`config.mk`:
```
export PLATFORM = asap7
export DESIGN_NAME = alu_result_buffer
export DESIGN_NICKNAME = d
export VERILOG_FILES = /design/src/rtl/alu_pkg.sv /design/src/rtl/sync_fifo.sv /design/src/rtl/alu_result_buffer.sv
export SDC_FILE = /design/constraint.sdc
export NUM_CORES = 1
export LEC_CHECK = 0
export BUFFER_PORTS_ARGS = -buffer_cell BUFx4_ASAP7_75t_R
export CAP_MARGIN = 5
export CORE_MARGIN = 1.5
export CORE_UTILIZATION = 40
export CORNER = BC
export DETAILED_ROUTE_END_ITERATION = 12
export RECOVER_POWER = 50
export SYNTH_ARGS = -nofsm -noshare
export SYNTH_HDL_FRONTEND = slang
export SYNTH_SLANG_ARGS = --single-unit
```
`constraint.sdc`:
```
# times in ps, capacitances in fF
create_clock -name clk -period 380 [get_ports clk]
set_input_delay 76 -clock clk [delete_from_list [all_inputs] [get_ports clk]]
set_output_delay 76 -clock clk [all_outputs]
set_load 1 [all_outputs]
```
`src/rtl/alu_pkg.sv`:
```
// Shared ALU definitions: opcodes, widths
// and the packed result-buffer entry.
package alu_pkg;

  localparam int ALU_W   = 4;
  localparam int ENTRY_W = 10;

  localparam logic [2:0] OP_ADD = 3'b000;
  localparam logic [2:0] OP_SUB = 3'b001;
  localparam logic [2:0] OP_NOT = 3'b010;
  localparam logic [2:0] OP_AND = 3'b011;
  localparam logic [2:0] OP_OR  = 3'b100;
  localparam logic [2:0] OP_XOR = 3'b101;
  localparam logic [2:0] OP_LT  = 3'b110;
  localparam logic [2:0] OP_EQ  = 3'b111;

  typedef struct packed {
    logic [2:0]       opcode;
    logic [ALU_W-1:0] result;
    logic             carry;
    logic             overflow;
    logic             equal;
  } entry_t;

endpackage

```
`src/rtl/sync_fifo.sv`:
```
// Single-clock FIFO with wrap-bit pointers;
// storage is not reset, only the pointers.
module sync_fifo #(
  parameter int WIDTH = 10,
  parameter int DEPTH = 4,
  localparam int AW = $clog2(DEPTH)
) (
  input  logic             clk,
  input  logic             rst,
  input  logic             push,
  input  logic             pop,
  input  logic [WIDTH-1:0] wdata,
  output logic [WIDTH-1:0] rdata,
  output logic             full,
  output logic             empty,
  output logic [AW:0]      level
);

  logic [WIDTH-1:0] mem [DEPTH];
  logic [AW:0]      wr_ptr;
  logic [AW:0]      rd_ptr;
  logic             do_push;
  logic             do_pop;

  assign full  = (wr_ptr[AW] != rd_ptr[AW])
              && (wr_ptr[AW-1:0] == rd_ptr[AW-1:0]);
  assign empty = (wr_ptr == rd_ptr);
  assign level = wr_ptr - rd_ptr;
  assign rdata = mem[rd_ptr[AW-1:0]];

  assign do_push = push & ~full;
  assign do_pop  = pop & ~empty;

  // Write the tail slot on an accepted push.
  always_ff @(posedge clk) begin
    if (do_push) mem[wr_ptr[AW-1:0]] <= wdata;
  end

  // Advance pointers; reset empties the queue.
  always_ff @(posedge clk or posedge rst) begin
    if (rst) begin
      wr_ptr <= '0;
      rd_ptr <= '0;
    end else begin
      if (do_push) wr_ptr <= wr_ptr + 1'b1;
      if (do_pop)  rd_ptr <= rd_ptr + 1'b1;
    end
  end

endmodule

```
`src/rtl/alu_result_buffer.sv`:
```
// Buffers ALU results for a consumer and keeps
// sticky carry/overflow plus an overflow counter.
module alu_result_buffer
  import alu_pkg::*;
#(
  parameter int DEPTH = 4,
  parameter int CNT_W = 8,
  localparam int LW = $clog2(DEPTH) + 1
) (
  input  logic             clk,
  input  logic             rst,
  input  logic             in_valid,
  output logic             in_ready,
  input  logic [2:0]       in_opcode,
  input  logic [ALU_W-1:0] in_result,
  input  logic             in_carry,
  input  logic             in_overflow,
  input  logic             in_equal,
  output logic             out_valid,
  input  logic             out_ready,
  output logic [2:0]       out_opcode,
  output logic [ALU_W-1:0] out_result,
  output logic             out_carry,
  output logic             out_overflow,
  output logic             out_equal,
  output logic [LW-1:0]    level,
  input  logic             sticky_clr,
  output logic             sticky_carry,
  output logic             sticky_ovf,
  output logic [CNT_W-1:0] ovf_count
);

  entry_t wr_entry;
  entry_t rd_entry;
  entry_t head;
  logic   full;
  logic   empty;
  logic   push;
  logic   pop;

  assign in_ready  = ~full;
  assign out_valid = ~empty;
  assign push      = in_valid & in_ready;
  assign pop       = out_valid & out_ready;

  assign wr_entry = '{
    opcode:   in_opcode,
    result:   in_result,
    carry:    in_carry,
    overflow: in_overflow,
    equal:    in_equal
  };

  sync_fifo #(
    .WIDTH(ENTRY_W),
    .DEPTH(DEPTH)
  ) u_fifo (
    .clk  (clk),
    .rst  (rst),
    .push (push),
    .pop  (pop),
    .wdata(wr_entry),
    .rdata(rd_entry),
    .full (full),
    .empty(empty),
    .level(level)
  );

  assign head         = empty ? '0 : rd_entry;
  assign out_opcode   = head.opcode;
  assign out_result   = head.result;
  assign out_carry    = head.carry;
  assign out_overflow = head.overflow;
  assign out_equal    = head.equal;

  // Sticky flags: a same-cycle set beats clear.
  always_ff @(posedge clk or posedge rst) begin
    if (rst) begin
      sticky_carry <= 1'b0;
      sticky_ovf   <= 1'b0;
    end else begin
      sticky_carry <= (sticky_carry & ~sticky_clr)
                    | (push & in_carry);
      sticky_ovf   <= (sticky_ovf & ~sticky_clr)
                    | (push & in_overflow);
    end
  end

  // Saturating count of accepted overflow entries.
  always_ff @(posedge clk or posedge rst) begin
    if (rst) begin
      ovf_count <= '0;
    end else if (push && in_overflow && (ovf_count != '1)) begin
      ovf_count <= ovf_count + 1'b1;
    end
  end

endmodule

```
==> results.md <==
- The wire length of the first global-routing pass is 1300 µm.
- Before CTS, the worst setup slack after placement is 95.9 ps.
- TritonCTS built the clock tree.
- Once placement finished, the instance area stood at 46.3 µm².
- The maximum clock rate is 2940 MHz.
- The H-tree was split into 2 levels.
- After synthesis, the mean cell area works out to 0.132 µm².
- Leaving out fill and tap cells, the most frequent cells in the layout are INVx1 (49), DFFHQNx1 (40), BUFx4 (39).
- The flow ran to the end, and the final reports show no timing, DRC or antenna violations.
- After floorplanning, the core was divided into 37 placement rows.
- The tightest min-delay check is of the reg -> reg type.
- After global routing the overflow that remains totals 0.
- The via count is 2714.
- The tool flagged a number of max-cap violations equal to 0.
- After the first detailed-routing iteration, the DRC count stood at 32.
- The routed length per placed instance is 1.86 µm.
- In the final layout, the multi-input gates occupy 19.4 µm².
- The required time of the worst setup path is 304 ps.
- The family with the most delay on the worst path is flip-flops.
- By area the synthesized netlist is led by DFFHQNx1 (28%), DFFASRHQNx1 (15%), NAND2x1 (7.4%), AND3x1 (6.8%), OA211x2 (5.7%).
- After layout, the worst path uses 89.5% of the clock period.
- In this run the biggest area consumer among cell types represents 28.3% of the synthesized area.
- The weighted congestion at the end of routability-driven global placement is 0.522.
- The most common cell after layout, fill and taps aside is INVx1.
- The type of element launching the critical path is a register.
- The pre-antenna-repair detailed-routing pass consisted of 3 iterations.
- The design draws 1.41 mW.
- The total negative slack for setup checks is 0 ps.
- In this run the cell area of the synthesized design comes to 41.2 µm².
- The netlist uses 31 different library cells.
- For the pin with the worst max-slew slack, the measured transition is 115 ps.
- The port buffer count is 39.
- Along the worst path, the maximum fanout reaches 14.
- The count of placed standard cells in the final layout, fillers left out is 430.
- In this run, post-CTS repair resized a total of 0 instances.
- The synthesized design contains 56 register bits.
- The largest buffer count on any clock path is 2.
- At the worst endpoint, the arrival time is 264 ps.
- After clock tree synthesis, the clock-pin slew on the worst setup and hold paths is 41 ps.
- After layout, the minimum clock period comes to 340 ps.
- For this run, the total global-route usage over all layers was measured as 5.70%.
- The leading area contributor after synthesis is DFFHQNx1.
- In this run the remaining antenna-violating nets after routing total 0.
- The overall die area is 173 µm².
- After synthesis, flip-flops and latches occupy 43.0% of the total area.
- The number of buffers and inverters on the critical path is 2.
- The hold buffer count at cts is 0.
- Wire segments on M4 add up to 49 µm in the final route.
- The number of nets in the finished design is 371.
- The maximum cell stage delay along the critical path is 75 ps.
- The routed length on M2 is 353 µm.
- The final number of max-transition violations is 0.
- STA classifies the critical path endpoint as an output pin.
- TritonCTS created 5 clock buffers.
- Measured along the x axis, the die boundary spans 13.1 µm.
- Registers take 17.7 µm².
- The peak supply drop is 7.68 mV.
- Entering global routing, the biggest net connects 40 pins.
- The category of the critical setup timing path is reg -> out.
- Setup repair after global routing left no endpoint under its margin.
- Clock tree synthesis found a total of 56 sinks.
- The analysis attributes to cell leakage a power of 27.0 nW.
- The number of antenna diodes is 0.
- The most frequently used flop master after synthesis is DFFHQNx1.
- The clock latency at the later pin of the worst-skew pair is 46 ps.
- Once the floorplan was initialized, standard cells occupied 40.8% of the core.
- The total placed cells including tap cells is 422.
- The number of warning messages in the yosys log is 1.
- The post-DP HPWL is 570 µm.
- For this run, asynchronously set or reset flops after synthesis account for 28.6%.
- Walking the worst path, the cells encountered are INVx1 > NAND2x1 > FAx1 > XNOR2x2 > BUFx4.
- In this run the power density over the cells is 29900 nW/µm².
- Of the cells placed in the final design, the portion with a size suffix greater than 1 is 36.5%.
- The via count of the first global-routing pass is 2508.
- Using the TritonRoute via totals, the vias-per-cell ratio works out to 6.31.
- The final standard cell area without fillers is 47.2 µm².
- The routed design uses 364 µm of M3 wire.
- The area of the core region is 101 µm².
- Post-CTS timing repair inserted 0 buffers for setup.
- The total of fill cells in the finished design is 520.
- Once routing completed, OpenROAD measured the worst setup slack at 39.9 ps.
- The master cell of the clock root buffer is BUFx2.
- Measured against its own limit, the worst slew margin works out to 64.0%.
- The slowest stage of the critical path is the DFFASRHQNx1 cell.
- The number of standard cells after synthesis is 313.
- The number of hold-slack violations in the final timing report is 0.
- The number of setup violations in the final report is 0.
- The boundary pin count is 40.
- The total DRC errors in the routed layout is 0.
- The detailed-route wire length is 801 µm.
- The worst setup skew after layout is 5.61 ps.
- The layout-stage area growth over the synthesis result is 14.6%.
- The vertical extent of the die is 13.1 µm.
==> layer usage <==
layer  part of all wire, %  global-route usage (%)  vias up
M1                       -                       -     1090
M2                      44                    14.0     1466
M3                      45                    10.4      124
M4                     6.1                    1.58       34
M5                     4.1                    1.97        0
M6                       0                       0        0
M7                       0                       0        -
==> cell usage after synthesis (4+ instances only) <==
library cell	number
OA21x2	21
INVx1	49
BUFx2	17
XNOR2x2	10
AO21x1	11
NOR2x1	4
AND3x1	32
AO21x2	20
OA211x2	20
DFFHQNx1	40
BUFx6f	4
NAND2x1	35
DFFASRHQNx1	16
OR4x1	5
==> cells by family (layout without fill, tap and decap cells) <==
group	Yosys count	after routing	synth area share [%]
compound gates	79	79	20.7
xor+xnor	16	16	6.34
fa+ha+maj	1	1	0.496
buf+inv	71	99	9.84
flops	56	56	43.0
other cells	1	16	0.106
simple gates	89	89	19.5
==> per-stage QoR <==
stage | util, % | hold slack (ps)
6_report | 46.8 | 41.1
5_1_grt | 46.8 | 43.0
4_1_cts | 46.8 | 41.5
3_5_place_dp | 45.9 | 41.8
3_3_place_gp | 45.9 | 42.5
2_1_floorplan | - | 39.3
==> power by group <==
group,total [mW],internal [mW],switching [mW]
registers,0.496,0.405,0.0907
logic,0.809,0.475,0.334
clock network,0.104,0.0249,0.0788
total,1.41,0.905,0.503
==> worst reg2reg max path, delay by kind of cell, from the launching register on <==
| family | cells | stage delay, ps |
|---|---|---|
| and+or+nand+nor | 1 | 71 |
| xor gates and xnor gates | 2 | 70 |
| AOI/OAI and AO/OA | 1 | 48 |
| DFF | 1 | 76 |
| buffers and inverters | 1 | 9 |
==> area by class of cell <==
| cell class | count | area share [%] |
|---|---|---|
| Tie cell | 16 | 1.48 |
| Inverter | 50 | 4.73 |
| Clock buffer | 5 | 0.773 |
| Clock inverter | 3 | 1.02 |
| Multi-Input combinational cell | 185 | 41.0 |
| Tap cell | 74 | 4.57 |
| Sequential cell | 56 | 37.6 |
| Timing Repair Buffer | 41 | 8.81 |
==> final timing paths <==
check                                 startpoint                to  slack (ps)  cells after the start
worst max-delay path            u_fifo.rd_ptr[0]          level[2]          40                      5
worst min-delay path                ovf_count[7]      ovf_count[7]          41                      1
worst max register to register  u_fifo.rd_ptr[0]  u_fifo.wr_ptr[2]          95                      5
worst min register to register      ovf_count[7]      ovf_count[7]          41                      1
max in group asynchronous                    rst  u_fifo.wr_ptr[1]         302                      2
min in group asynchronous                    rst  u_fifo.rd_ptr[2]          54                      2
==> flip-flops by register name, summed over array words and instances, names as in the netlist <==
signal and count:
u_fifo.mem 40, u_fifo.wr_ptr 3, sticky_carry 1, sticky_ovf 1, ovf_count 8, u_fifo.rd_ptr 3
(Power assumes the default switching activity.)
